===== src/rtl/gate_bist_pkg.sv =====
// Shared types and step functions for the gate-model BIST harness.
// Step functions work on a fixed 64-bit carrier; the caller passes the live width.
package gate_bist_pkg;

   localparam int unsigned MaxW = 64;

   typedef logic [1:0] bist_state_t;

   localparam bist_state_t StIdle = 2'd0;
   localparam bist_state_t StRun  = 2'd1;
   localparam bist_state_t StDone = 2'd2;

   function automatic logic [MaxW-1:0] width_mask(input int unsigned w);
      logic [MaxW-1:0] m;
      m = '0;
      for (int i = 0; i < int'(MaxW); i++) begin
         m[i] = (i < int'(w));
      end
      return m;
   endfunction

   // Galois step: shift left, fold the bit shifted out of position w-1 back in via poly.
   function automatic logic [MaxW-1:0] lfsr_step(input logic [MaxW-1:0] v,
                                                 input logic [MaxW-1:0] poly,
                                                 input int unsigned     w);
      logic [MaxW-1:0] r;
      logic            msb;
      msb = 1'b0;
      for (int i = 0; i < int'(MaxW); i++) begin
         if (i == int'(w) - 1) msb = v[i];
      end
      r = (v << 1) & width_mask(w);
      if (msb) r = r ^ poly;
      return r & width_mask(w);
   endfunction

   function automatic logic [MaxW-1:0] misr_step(input logic [MaxW-1:0] v,
                                                 input logic [MaxW-1:0] poly,
                                                 input logic [MaxW-1:0] d,
                                                 input int unsigned     w);
      return lfsr_step(v, poly, w) ^ (d & width_mask(w));
   endfunction

endpackage


===== src/rtl/gate_bist_misr.sv =====
// Multiple-input signature register compacting gate-model responses.
module gate_bist_misr
   import gate_bist_pkg::*;
#(
   parameter int unsigned           SIG_W     = 16,
   parameter int unsigned           OUT_W     = 10,
   parameter logic [SIG_W-1:0]      MISR_POLY = SIG_W'('h100B)
) (
   input  logic             clk,
   input  logic             rst,
   input  logic             clr,
   input  logic             en,
   input  logic [OUT_W-1:0] d,
   output logic [SIG_W-1:0] sig
);

   logic [SIG_W-1:0] sig_q, sig_d;

   if (OUT_W < 1 || OUT_W > SIG_W) begin : g_bad_out_w
      $error("gate_bist_misr: OUT_W must be in 1..SIG_W");
   end
   if (SIG_W < 2 || SIG_W > MaxW) begin : g_bad_sig_w
      $error("gate_bist_misr: SIG_W out of range");
   end

   always_comb begin
      sig_d = sig_q;
      if (clr) begin
         sig_d = '0;
      end else if (en) begin
         sig_d = SIG_W'(misr_step(MaxW'(sig_q), MaxW'(MISR_POLY), MaxW'(d), SIG_W));
      end
   end

   always_ff @(posedge clk) begin
      if (rst) sig_q <= '0;
      else     sig_q <= sig_d;
   end

   assign sig = sig_q;

endmodule


===== src/rtl/gate_model_bist.sv =====
// BIST harness: LFSR stimulus into an external gate model, MISR over its response,
// and a run/done FSM that compares the final signature against EXP_SIG.
module gate_model_bist
   import gate_bist_pkg::*;
#(
   parameter int unsigned      IN_W      = 21,
   parameter int unsigned      OUT_W     = 10,
   parameter int unsigned      SIG_W     = 16,
   parameter int unsigned      PATTERNS  = 1024,
   parameter logic [IN_W-1:0]  LFSR_SEED = IN_W'(1),
   parameter logic [IN_W-1:0]  LFSR_POLY = IN_W'('h140000),
   parameter logic [SIG_W-1:0] MISR_POLY = SIG_W'('h100B),
   parameter logic [SIG_W-1:0] EXP_SIG   = '0
) (
   input  logic             clk,
   input  logic             rst,
   input  logic             start,
   input  logic             abort,
   output logic [IN_W-1:0]  dut_in,
   input  logic [OUT_W-1:0] dut_out,
   output logic             busy,
   output logic             done,
   output logic             pass,
   output logic [SIG_W-1:0] signature
);

   localparam int unsigned CntW = $clog2(PATTERNS + 1);

   if (IN_W < 2 || IN_W > MaxW) begin : g_bad_in_w
      $error("gate_model_bist: IN_W out of range");
   end
   if (PATTERNS < 1) begin : g_bad_patterns
      $error("gate_model_bist: PATTERNS must be at least 1");
   end
   if (LFSR_SEED == '0) begin : g_bad_seed
      $error("gate_model_bist: LFSR_SEED of zero locks the LFSR");
   end

   bist_state_t      state_q, state_d;
   logic [IN_W-1:0]  lfsr_q, lfsr_d;
   logic [CntW-1:0]  cnt_q, cnt_d;
   logic             misr_clr, misr_en;
   logic [SIG_W-1:0] sig;

   always_comb begin
      state_d  = state_q;
      lfsr_d   = lfsr_q;
      cnt_d    = cnt_q;
      misr_clr = 1'b0;
      misr_en  = 1'b0;
      // Abort wins over everything, including a simultaneous start.
      if (abort) begin
         state_d  = StIdle;
         lfsr_d   = LFSR_SEED;
         cnt_d    = '0;
         misr_clr = 1'b1;
      end else begin
         case (state_q)
            StIdle, StDone: begin
               if (start) begin
                  state_d  = StRun;
                  lfsr_d   = LFSR_SEED;
                  cnt_d    = '0;
                  misr_clr = 1'b1;
               end
            end
            StRun: begin
               misr_en = 1'b1;
               lfsr_d  = IN_W'(lfsr_step(MaxW'(lfsr_q), MaxW'(LFSR_POLY), IN_W));
               cnt_d   = cnt_q + CntW'(1);
               if (cnt_q == CntW'(PATTERNS - 1)) state_d = StDone;
            end
            default: begin
               state_d  = StIdle;
               lfsr_d   = LFSR_SEED;
               cnt_d    = '0;
               misr_clr = 1'b1;
            end
         endcase
      end
   end

   always_ff @(posedge clk) begin
      if (rst) begin
         state_q <= StIdle;
         lfsr_q  <= LFSR_SEED;
         cnt_q   <= '0;
      end else begin
         state_q <= state_d;
         lfsr_q  <= lfsr_d;
         cnt_q   <= cnt_d;
      end
   end

   gate_bist_misr #(
      .SIG_W     (SIG_W),
      .OUT_W     (OUT_W),
      .MISR_POLY (MISR_POLY)
   ) u_misr (
      .clk (clk),
      .rst (rst),
      .clr (misr_clr),
      .en  (misr_en),
      .d   (dut_out),
      .sig (sig)
   );

   assign dut_in    = lfsr_q;
   assign busy      = (state_q == StRun);
   assign done      = (state_q == StDone);
   assign pass      = done && (sig == EXP_SIG);
   assign signature = sig;

endmodule


===== config.mk =====
export PLATFORM = asap7
export DESIGN_NAME = gate_model_bist
export DESIGN_NICKNAME = d
export VERILOG_FILES = /design/src/rtl/gate_bist_pkg.sv /design/src/rtl/gate_bist_misr.sv /design/src/rtl/gate_model_bist.sv
export SDC_FILE = /design/constraint.sdc
export NUM_CORES = 1
export LEC_CHECK = 0
export BUFFER_PORTS_ARGS = -buffer_cell BUFx4_ASAP7_75t_R
export CORE_ASPECT_RATIO = 1.75
export CORE_MARGIN = 2
export CORE_UTILIZATION = 50
export CORNER = BC
export CTS_CLUSTER_DIAMETER = 20
export DETAILED_ROUTE_END_ITERATION = 12
export GPL_ROUTABILITY_DRIVEN = 0
export HOLD_SLACK_MARGIN = 12.0
export PLACE_DENSITY = 0.81
export SYNTH_ARGS = -nofsm -noshare
export SYNTH_HDL_FRONTEND = slang
export SYNTH_HIERARCHICAL = 1
export SYNTH_MINIMUM_KEEP_SIZE = 0
export SYNTH_SLANG_ARGS = --single-unit

===== constraint.sdc =====
# times in ps, capacitances in fF
create_clock -name clk -period 255 [get_ports clk]
set_input_delay 38.25 -clock clk [delete_from_list [all_inputs] [get_ports clk]]
set_output_delay 38.25 -clock clk [all_outputs]
set_load 3 [all_outputs]

### After elaboration in Yosys (flattened, before gate mapping)

Index checks and enable logic that the tools add are counted.

| storage, ports and cells | value |
|---|---|
| memories kept | 0 |
| input port bits | 14 |
| bits in latches | 0 |
| flip-flop bits (word level) | 50 |
| output and inout bits | 40 |
| bits in read-only memories | 0 |
| bits in writable memories | 0 |
| word-level logic and storage cells | 36 |

| cells by class | value |
|---|---|
| div/mod/pow operators | 0 |
| $mul | 0 |
| bitwise gates (word level) | 3 |
| shift operators | 0 |
| magnitude comparators | 0 |
| $add $sub $neg | 1 |
| multiplexer cells | 16 |
| equal/unequal tests | 5 |
| reductions and logical operators | 7 |

Operator list:

| kind | count |
|---|---|
| 21-bit 2-to-1 mux | 2 |
| 21-bit case mux with 2 select lines | 1 |
| 16-bit 2-to-1 mux | 2 |
| 11-bit case mux with 2 select lines | 1 |
| 16-bit logical NOT | 1 |
| 16-bit by 10-bit XOR with 16-bit output | 1 |
| 13-bit 2-to-1 mux | 1 |
| 11-bit by 1-bit adder with 11-bit output (second input constant) | 1 |
| 11-bit by 10-bit equality test with 1-bit output (second input constant) | 1 |
| 11-bit 2-to-1 mux | 1 |
| 2-bit OR reduction | 3 |
| 1-bit 2-to-1 mux | 4 |
| 2-bit 2-to-1 mux | 2 |
| 4-bit inverter | 1 |
| 2-bit case mux with 2 select lines | 1 |
| 2-bit by 1-bit equality test with 1-bit output (second input constant) | 1 |
| 2-bit equality test (second input constant) | 1 |
| 2-bit logical NOT | 1 |
| 2-bit by 1-bit inequality test with 1-bit output (second input constant) | 1 |
| 2-bit inequality test (second input constant) | 1 |
| 2-bit inverter | 1 |
| 1-bit case mux with 2 select lines | 1 |
| 2-bit AND reduction | 1 |
| 1-bit logical AND | 1 |

### Depth between registers and ports, before layout

Gate-level depths: netlist of run 1.

| depth | value |
|---|---|
| depth in word-level cells | 6 |
| depth in mapped cells | 7 |
| depth with buffers taken out | 7 |

### By module

The synthesis of run 1 kept the hierarchy.

By module, submodules not included:

| module | sequential area each (µm²) | area each (µm²) | cells an instance | instances |
|---|---|---|---|---|
| gate_model_bist | 9.914 | 23.590 | 190 | 1 |
| gate_bist_misr | 4.666 | 12.218 | 90 | 1 |

### Worst setup path before layout of run 1

Ideal clock, no wire load.

| timing path | value |
|---|---|
| kind | reg2out |
| start | register u_misr.sig_q[1], in the netlist u_misr/sig[1] |
| end | output pass |
| arrival time | 163.0 ps |
| slack | 53.8 ps |
| required time | 216.8 ps |
| stages on the path, launching flop included | 6 |
| path through | DFFHQNx1 > INVx1 > OR4x1 > OR5x1 > OR5x1 > NOR2x1 |

| between the ends | value |
|---|---|
| word-level cells in the longest chain between the ends | 2 |

RTL lines:

| element | line | text |
|---|---|---|
| start: declaration | gate_bist_misr.sv:17 | `logic [SIG_W-1:0] sig_q, sig_d;` |
| start signal: assignment | gate_bist_misr.sv:37 | `else sig_q <= sig_d;` |
| 16-bit logical NOT | gate_model_bist.sv:111 | `assign pass = done && (sig == EXP_SIG);` |
| 1-bit logical AND | gate_model_bist.sv:111 |  |
| end: declaration | gate_model_bist.sv:23 | `output logic pass,` |

No other way between the ends.

### Worst setup path after layout of run 1

| timing path | value |
|---|---|
| start | register u_misr.sig_q[0], in the netlist u_misr/sig[0] |
| end | output pass |

The elaborated chain is that of the path after synthesis.

==> results of run 1 <==
==> cell families after synthesis <==
logic type      after synthesis
xor+xnor                     14
flops                        50
compound gates               62
buf+inv                      71
simple gates                 83
==> through the flow <==
stage | std cells | instance area (um2)
6_report | 410 | 43.6
5_1_grt | 410 | 43.6
4_1_cts | 410 | 43.5
3_5_place_dp | 401 | 42.3
3_3_place_gp | 401 | 42.3
2_1_floorplan | 280 | 35.8
==> timing repair <==
| action | in CTS | in global routing |
|---|---|---|
| setup endpoints to repair | 1 | 1 |
| setup buffers | 2 | 0 |
| resized for setup | 1 | 2 |
| pin swaps | 2 | 0 |
==> registers in the layout (all words and copies together) (netlist names) <==
signal / cells
dut_in: 21
state_q: 2
cnt_q: 11
u_misr/sig: 16
==> final cells by class <==
type	count	share of cell area, %
sequential	50	33.5
tap	80	5.36
multi-input combinational	159	39.2
timing repair buffer	60	14.0
inverter	54	5.66
clock buffer	7	2.34
==> report_power, final <==
part,internal (W),switching [W],total [W]
logic,0.0000234,0.0000269,0.0000503
registers,0.000296,0.00000164,0.000297
clock network,0.000104,0.0000919,0.000196
==> cell usage in the layout (no fill, tap or decap), drive strengths merged <==
cell	n
AND2	23
AND3	10
AND4	6
AO21	4
AO221	1
AO32	19
AOI21	3
BUF	67
DFFHQN	50
INV	54
NAND2	18
NOR2	7
NOR3	1
OA21	15
OA211	18
OAI21	2
OR2	1
OR3	7
OR4	5
OR5	5
XNOR2	3
XOR2	11
==> final timing paths <==
path	to
worst min-delay path	state_q[0]
worst max-delay path	pass
worst max register to register	u_misr/sig[3]
worst min register to register	dut_in[0]
==> critical path: stages, from the launching register on <==
cell      delay, ps
DFFHQNx1         44
INVx2            10
OR4x1            28
OR5x1            29
OR5x1            30
NOR2x1           10
BUFx4f           14
==> routing by layer <==
layer / track usage [%] / vias up / routed length (um)
M1: - / 1034 / -
M2: 10.2 / 1365 / 245
M3: 11.5 / 112 / 350
M4: 2.91 / 27 / 64
M5: 1.81 / 0 / 27
M6: 0 / 0 / 0
M7: 0 / - / 0
==> summary.md, run 1 <==
| Metric | Value |
|---|---|
| Setup WS post-layout | 9.05 ps |
| Main combinational cell family by area after synthesis | simple AND/OR/NAND/NOR gates |
| GRT Total Usage | 5.44% |
| Initial drt markers | 65 |
| Worst Tran Pin Value | roughly 74 ps |
| Most frequent cell after synthesis | INVx1 |
| Largest net degree at the start of global routing | 31 |
| Share of the synthesized area in the top cell type | roughly two fifths |
| Vias | 2538 |
| Fin crit share | between 90% and 100% |
| Multi-input gate area | 17.1 um2 |
| # fillers | 332 |
| Detail Route Antenna Nets | 0 |
| Die Ht | about 15 um |
| Synth Register Bits | 50 |
| First-pass DRT Iterations | 2 |
| P_leak | 30.3 nW |
| Hold_ws | ~19 ps |
| Maximum clock path buffer count | 2 |
| Ant diodes | 0 |
| Worst vdd ir | between 4 and 5 mV |
| Sink Count | 50 |
| Slew HR | 76.8% |
| Final count of pins violating max slew | 0 |
| Register area share after synthesis | 40.7% |
| CORE AREA | between 60 and 70 um2 |
| Worst Setup SP | u_misr/sig[0] |
| Clk_skew | ~2.9 ps |
| Initial Utilization | 52.5% |
| Unrepaired setup endpoints after global routing | no |
| Hold Crit Class | input pin to flop |
| Post-Syn Area per Cell | 0.128 um2 |
| Synth unique cells | 32 |
| DIE AREA | 158 um2 |
| Post-place setup slack | 39.2 ps |
| Synth top area cells | DFFHQNx1, INVx1, AO32x1, OA211x2, AND2x2 |
| Mapped Nets | 294 |
| CTS tree | built |
| Rows | 40 |
| Clk pin slew, worst setup/hold paths | between 20 and 25 ps |
| Post-synthesis compound-gate area fraction | 19.4% |
| Setup violators final | 0 |
| Adder-cell share of the synthesized area | 0% |
| Number of H-tree levels | 2 |
| Global-route wire length before repair | 1.15 mm |
| Hold_buf cts | 0 |
| Worst reg2reg setup slack | 62 ps |
| Worst r2r src | state_q[0] |
| Vias per cell | 6.19 |
| Final #Nets | around 340 |
| I/O pins | 54 |
| Yosys warns | 33 |
| Clk Latency, worst-skew pair | 43 ps |
| Hold path depth | 3 |
| Hold path start | start |
| Asr flop ratio synth | 0% |
| Layout Utilization | between 60% and 70% |
| Outcome | finished, final reports clean |
| Register area | 14.6 um2 |
| Min Clock Period, post-route | 246 ps |
| Worst endpoint required time | around 220 ps |
| Synth Flop Type | DFFHQNx1 |
| CP Class | flop to primary output |
| Xor and xnor area share after synthesis | 6.51% |
| FMAX | 4070 MHz |
| Max cap viols | 0 |
| Critical Path Fanout Max | 4 |
| Cell Area, Synth | around 36 um2 |
| DRC violations left | 0 |
| Synthesized netlist cell count | 280 |
| Simple-Gate Fraction of Synth Area | 21.7% |
| Die Span X | approximately 10 um |
| Post-DP HPWL | 531 um |
| Layout cell share with drive strength beyond 1 | 43.0% |
| Arrival @ worst endpoint | around 210 ps |
| Grt total ovfl | 0 |
| # port buffers | 53 |
| Final total power | 0.000544 W |
| P per Cell Area | approximately 12000 nW/um2 |
| Number of buffers created by CTS | 5 |
| Crit path capture type | primary output |
| Final hold viol count | 0 |
| Number of global-route vias before repair | 2438 |
| Post-Route Setup TNS | 0 ps |
| Drt wl/cell | 1.68 um |
| Final WL | 688 um |
| Crit path launch type | flop |
| Synth area leader | DFFHQNx1 |
| Worst Reg2Reg Path Length in Cells | 7 |
| Area grow syn2layout | 21.6% |
| Synth cell count leaders | INVx1, DFFHQNx1, AND2x2 |
| Root Buffer | BUFx4 |
Note: power is estimated with default switching activity, not from simulation.
==> run 2: changes to the inputs <==
- PLACE_DENSITY: 0.81 -> 0.82
- SYNTH_HIERARCHICAL: 1 -> default
- SYNTH_MINIMUM_KEEP_SIZE: 0 -> default
==> summary.md, run 2 <==
| Metric | Value |
|---|---|
| Largest net degree at the start of global routing | 29 |
| Post-route insts no fill | 392 |
| FMAX | 4150 MHz |
| Hold path start | start |
| Root Buffer | BUFx4 |
| First-pass DRT Iterations | 4 |
| Synth Flop Type | DFFHQNx1 |
| Most common cell after layout, fill and taps aside | BUFx4 |
| GRT Total Usage | 5.32% |
| Final hold viol count | 0 |
| Die Span X | 10.3 um |
| Final WL | ~660 um |
| Post-DP HPWL | 509 um |
| Drt wl/cell | between 1.5 and 2 um |
| Outcome | finished, final reports clean |
| Maximum clock path buffer count | 2 |
| Synthesized netlist cell count | 265 |
| # port buffers | 53 |
| Fin crit share | 94.4% |
| Mapped Nets | 279 |
| Critical Path Fanout Max | 28 |
| CORE AREA | 67.1 um2 |
| CP Class | flop to primary output |
| Clk_skew | 2.42 ps |
| Layout cell share with drive strength beyond 1 | 43.9% |
| Vias | 2399 |
| Largest register FFs | 21 |
| Crit path launch type | flop |
| Post-Route Setup TNS | 0 ps |
| CTS tree | built |
| Worst r2r src | state_q[0] |
| Worst Tran Pin Value | approximately 68 ps |
| Worst endpoint required time | ~220 ps |
| Clk pin slew, worst setup/hold paths | 19 ps |
| Synth Register Bits | 50 |
| Most frequent cell after synthesis | DFFHQNx1 |
| Synth top area cells | DFFHQNx1, OA211x2, AO32x1, INVx1, XNOR2x2 |
| Hold_buf cts | 0 |
| Cell Area, Synth | about 34 um2 |
| Synth area leader | DFFHQNx1 |
| Grt total ovfl | 0 |
| Area grow syn2layout | 21.9% |
| Number of global-route vias before repair | around 2300 |
| Hold Crit Class | input pin to flop |
| Setup violators final | 0 |
| Worst vdd ir | 3.27 mV |
| Rows | 40 |
| Max cap viols | 0 |
| Final #Nets | 327 |
| Sink Count | 50 |
| Die Ht | 15.0 um |
| Crit path capture type | primary output |
| Share of the synthesized area in the top cell type | a little over two fifths |
| Clk Latency, worst-skew pair | 43 ps |
| Initial Utilization | 51.4% |
| Ant diodes | 0 |
| Arrival @ worst endpoint | approximately 200 ps |
| Placed cell count | 386 |
| DIE AREA | 154 um2 |
| Unrepaired setup endpoints after global routing | no |
| Asr flop ratio synth | 0% |
| Post-CTS Setup Bufs | 0 |
| Vias per cell | 6.12 |
| Synth cell count leaders | DFFHQNx1, INVx1, OA211x2 |
| Hold path depth | 3 |
| # resized after CTS | 0 |
| Min Clock Period, post-route | around 240 ps |
| Number of H-tree levels | 2 |
| Worst Reg2Reg Path Length in Cells | 5 |
| Layout Utilization | 62.7% |
| Initial drt markers | 44 |
| Number of buffers created by CTS | 5 |
| I/O pins | 54 |
| DRC violations left | 0 |
| Synth unique cells | 31 |
| Register area share after synthesis | around 42% |
| Global-route wire length before repair | 1.09 mm |
| Worst Setup SP | state_q[0] |
| Post-Syn Area per Cell | 0.130 um2 |
| Yosys warns | 1 |
| Most frequent cells in the layout | BUFx4, DFFHQNx1, INVx1 |
| Final count of pins violating max slew | 0 |
| P_leak | between 20 and 30 nW |
| P per Cell Area | 11600 nW/um2 |
| Detail Route Antenna Nets | 0 |
| Slew HR | ~79% |
| Hold_ws | 16.3 ps |
==> run 2: cell types whose count changed after synthesis, moves of 5 or more <==
cell	before	now
XNOR2x2	0	12
OA21x2	15	6
BUFx2	7	15
INVx1	52	45
OA211x2	18	24
OAI21x1	2	8
XOR2x2	8	2
BUFx6f	5	0
==> run 2: final timing paths <==
path	slack [ps]	end
max	14	busy
min	16	state_q[1]
max reg2reg	50	u_misr.sig[12]
min reg2reg	36	dut_in[0]
==> run 2: area by class of cell <==
| type | instances | area (um2) |
|---|---|---|
| fillers | 358 | 25.0 |
| multi-input cells | 151 | 16.5 |
| flip-flops and latches | 50 | 14.6 |
| repair buffers | 58 | 5.90 |
| well taps | 80 | 2.33 |
| inverters | 47 | 2.10 |
| clock buffers | 6 | 0.627 |
==> run 2: routing by layer <==
layer  track usage (%)  up-vias  wire [um]
M1                   -      994          -
M2                9.62     1237        220
M3                10.8      142        337
M4                3.71       26         80
M5                1.91        0         22
M6                   0        0          0
M7                   0        -          0
==> run 2: worst max-delay path, stage by stage (launching register included) <==
cell	delay, ps
DFFHQNx1	64
INVx3	14
NAND2x1	15
INVx2	29
BUFx4	33
==> run 2: report_power, final <==
group	internal (W)	leakage (nW)	total, W	switching, W
logic	0.0000236	19.2	0.0000475	0.0000238
clock network	0.0000569	0.468	0.000144	0.0000868
registers	0.000296	8.21	0.000299	0.00000258
==> run 2: cell families (layout without fill, tap and decap cells) <==
group           Yosys count  in the layout  synth area share, %
compound gates           67             67                 22.8
buf+inv                  64            111                 9.85
xor+xnor                 14             14                 6.51
simple gates             70             70                 18.6
flops                    50             50                 42.3
==> run 2: stage by stage <==
| stage | total power [W] | setup WS [ps] | area, um2 |
|---|---|---|---|
| final | 0.000490 | 14.3 | 42.1 |
| after CTS | 0.000493 | 14.1 | 42.1 |
| after global placement | 0.000357 | 51.2 | 41.4 |
| after floorplan | 0.000345 | 77.4 | 34.5 |
| after global routing | 0.000503 | 3.09 | 42.1 |
| after detailed placement | 0.000358 | 47.9 | 41.4 |
==> run 3: changes to the inputs <==
- ABC_CLOCK_PERIOD_IN_PS: default -> 255
- CTS_BUF_LIST: default -> BUFx8_ASAP7_75t_R
==> summary.md, run 3 (synthesis gave the netlist of run 2 again) <==
| Metric | Value |
|---|---|
| M3 usage | 10.8% |
| M2 Use GR | 9.58% |
| Area grow syn2layout | 23.2% |
| Gr busiest metal | M3 |
| Unrepaired setup endpoints after global routing | no |
| Post-DP HPWL | 509 um |
| Placement Cell Area | roughly 41 um2 |
| First-pass DRT Iterations | 4 |
| Arrival @ worst endpoint | 195 ps |
| Most common cell after layout, fill and taps aside | BUFx4 |
| Critical Path Fanout Max | 28 |
| Placed cell count | 386 |
| Rows | 40 |
| Final #Nets | 327 |
| Initial drt markers | 32 |
| Number of buffers created by CTS | 5 |
| Clk_skew | between 1.5 and 2 ps |
| Delay-heaviest family, CP | buffers and inverters |
| Die Ht | 15.0 um |
| Slowest stage cell, crit path | DFFHQNx1 |
| Clk Latency, worst-skew pair | 37 ps |
| Fin crit share | 91.4% |
| Post-route insts no fill | 392 |
| Initial Utilization | 51.4% |
| Final WL | 657 um |
| Hold_buf cts | 0 |
| Vias | 2385 |
| Critical Path Max Stage Delay | 62 ps |
| Most frequent cells in the layout | BUFx4, DFFHQNx1, INVx1 |
| Maximum clock path buffer count | 2 |
| M4 Use GR | 3.63% |
| Post-CTS Setup Bufs | 0 |
| Worst endpoint required time | approximately 220 ps |
| Vias per cell | roughly 6 |
| Drt wl/cell | 1.68 um |
| FMAX | 4290 MHz |
| Crit path capture type | primary output |
| Crit path launch type | flop |
| CTS tree | built |
| I/O pins | 54 |
| Grt total ovfl | 0 |
| DRC violations left | 0 |
| Worst Tran Pin Value | 67.6 ps |
| Final count of pins violating max slew | 0 |
| Worst vdd ir | between 3 and 4 mV |
| Hold Crit Class | input pin to flop |
| Number of H-tree levels | 2 |
| Min Clock Period, post-route | 233 ps |
| Layout cell share with drive strength beyond 1 | 43.9% |
| Detail Route Antenna Nets | 0 |
| Largest net degree at the start of global routing | 29 |
| Slew HR | 78.9% |
| Ant diodes | 0 |
| Clk pin slew, worst setup/hold paths | ~13 ps |
| DIE AREA | 154 um2 |
| Post-Route Setup TNS | 0 ps |
| Root Buffer | BUFx8 |
| # port buffers | 53 |
| Final Cell Area | 42.5 um2 |
| Number of global-route vias before repair | 2302 |
| Final hold viol count | 0 |
| Max cap viols | 0 |
| P_leak | ~28 nW |
| Crit-path cells | INVx3 > NAND2x1 > INVx2 > BUFx4 |
| P per Cell Area | ~13000 nW/um2 |
| Die Span X | approximately 10 um |
| # resized after CTS | 0 |
| Setup violators final | 0 |
| Global-route wire length before repair | 1.09 mm |
| GRT Total Usage | 5.32% |
| Largest register FFs | 21 |
| Final total power | between 0.0005 and 0.0006 W |
| Buffers and inverters on the worst path | 3 |
| CORE AREA | about 67 um2 |
| Sink Count | 50 |
| Outcome | finished, final reports clean |
| CP Class | flop to primary output |
## run 3: cell type report
class                   count  area, um2
fillers                   358       24.6
multi-input cells         151       16.5
clock buffers               6       1.05
well taps                  80       2.33
inverters                  47       2.10
flip-flops and latches     50       14.6
repair buffers             58       5.90
## run 3: worst paths after layout
kind	start	end	slack, ps	cells past startpoint
worst max register to register	state_q[0]	u_misr.sig[9]	51	5
worst min register to register	dut_in[0]	dut_in[0]	36	1
worst min-delay path	start	state_q[1]	25	3
worst max-delay path	state_q[0]	busy	22	4
## run 3: stage by stage
stage                     hold slack, ps  util [%]  setup WS [ps]
after global routing                23.4      63.3           11.5
final                               24.8      63.3           21.9
after CTS                           23.9      63.3           22.1
after floorplan                     34.2         -           77.4
after detailed placement            35.6      61.8           47.9
after global placement              35.8      61.8           51.2
## run 3: worst reg2reg max path, stage delays in order (launching register included)
cell      delay, ps
DFFHQNx1         62
INVx3            15
NAND2x1          15
INVx2            29
OA21x2           39
OA211x2          42
## run 3: metal layers
layer / part of all wire, % / vias to the layer above / wire length (um)
M6: 0 / 0 / 0
M4: 11 / 28 / 75
M2: 34 / 1236 / 222
M7: 0 / - / 0
M1: - / 994 / -
M3: 51 / 127 / 335
M5: 3.5 / 0 / 23
## run 3: power by group
group          total [W]  internal (W)  switching, W
combinational  0.0000475     0.0000236     0.0000238
sequential      0.000301      0.000298    0.00000257
clock           0.000196      0.000107     0.0000890
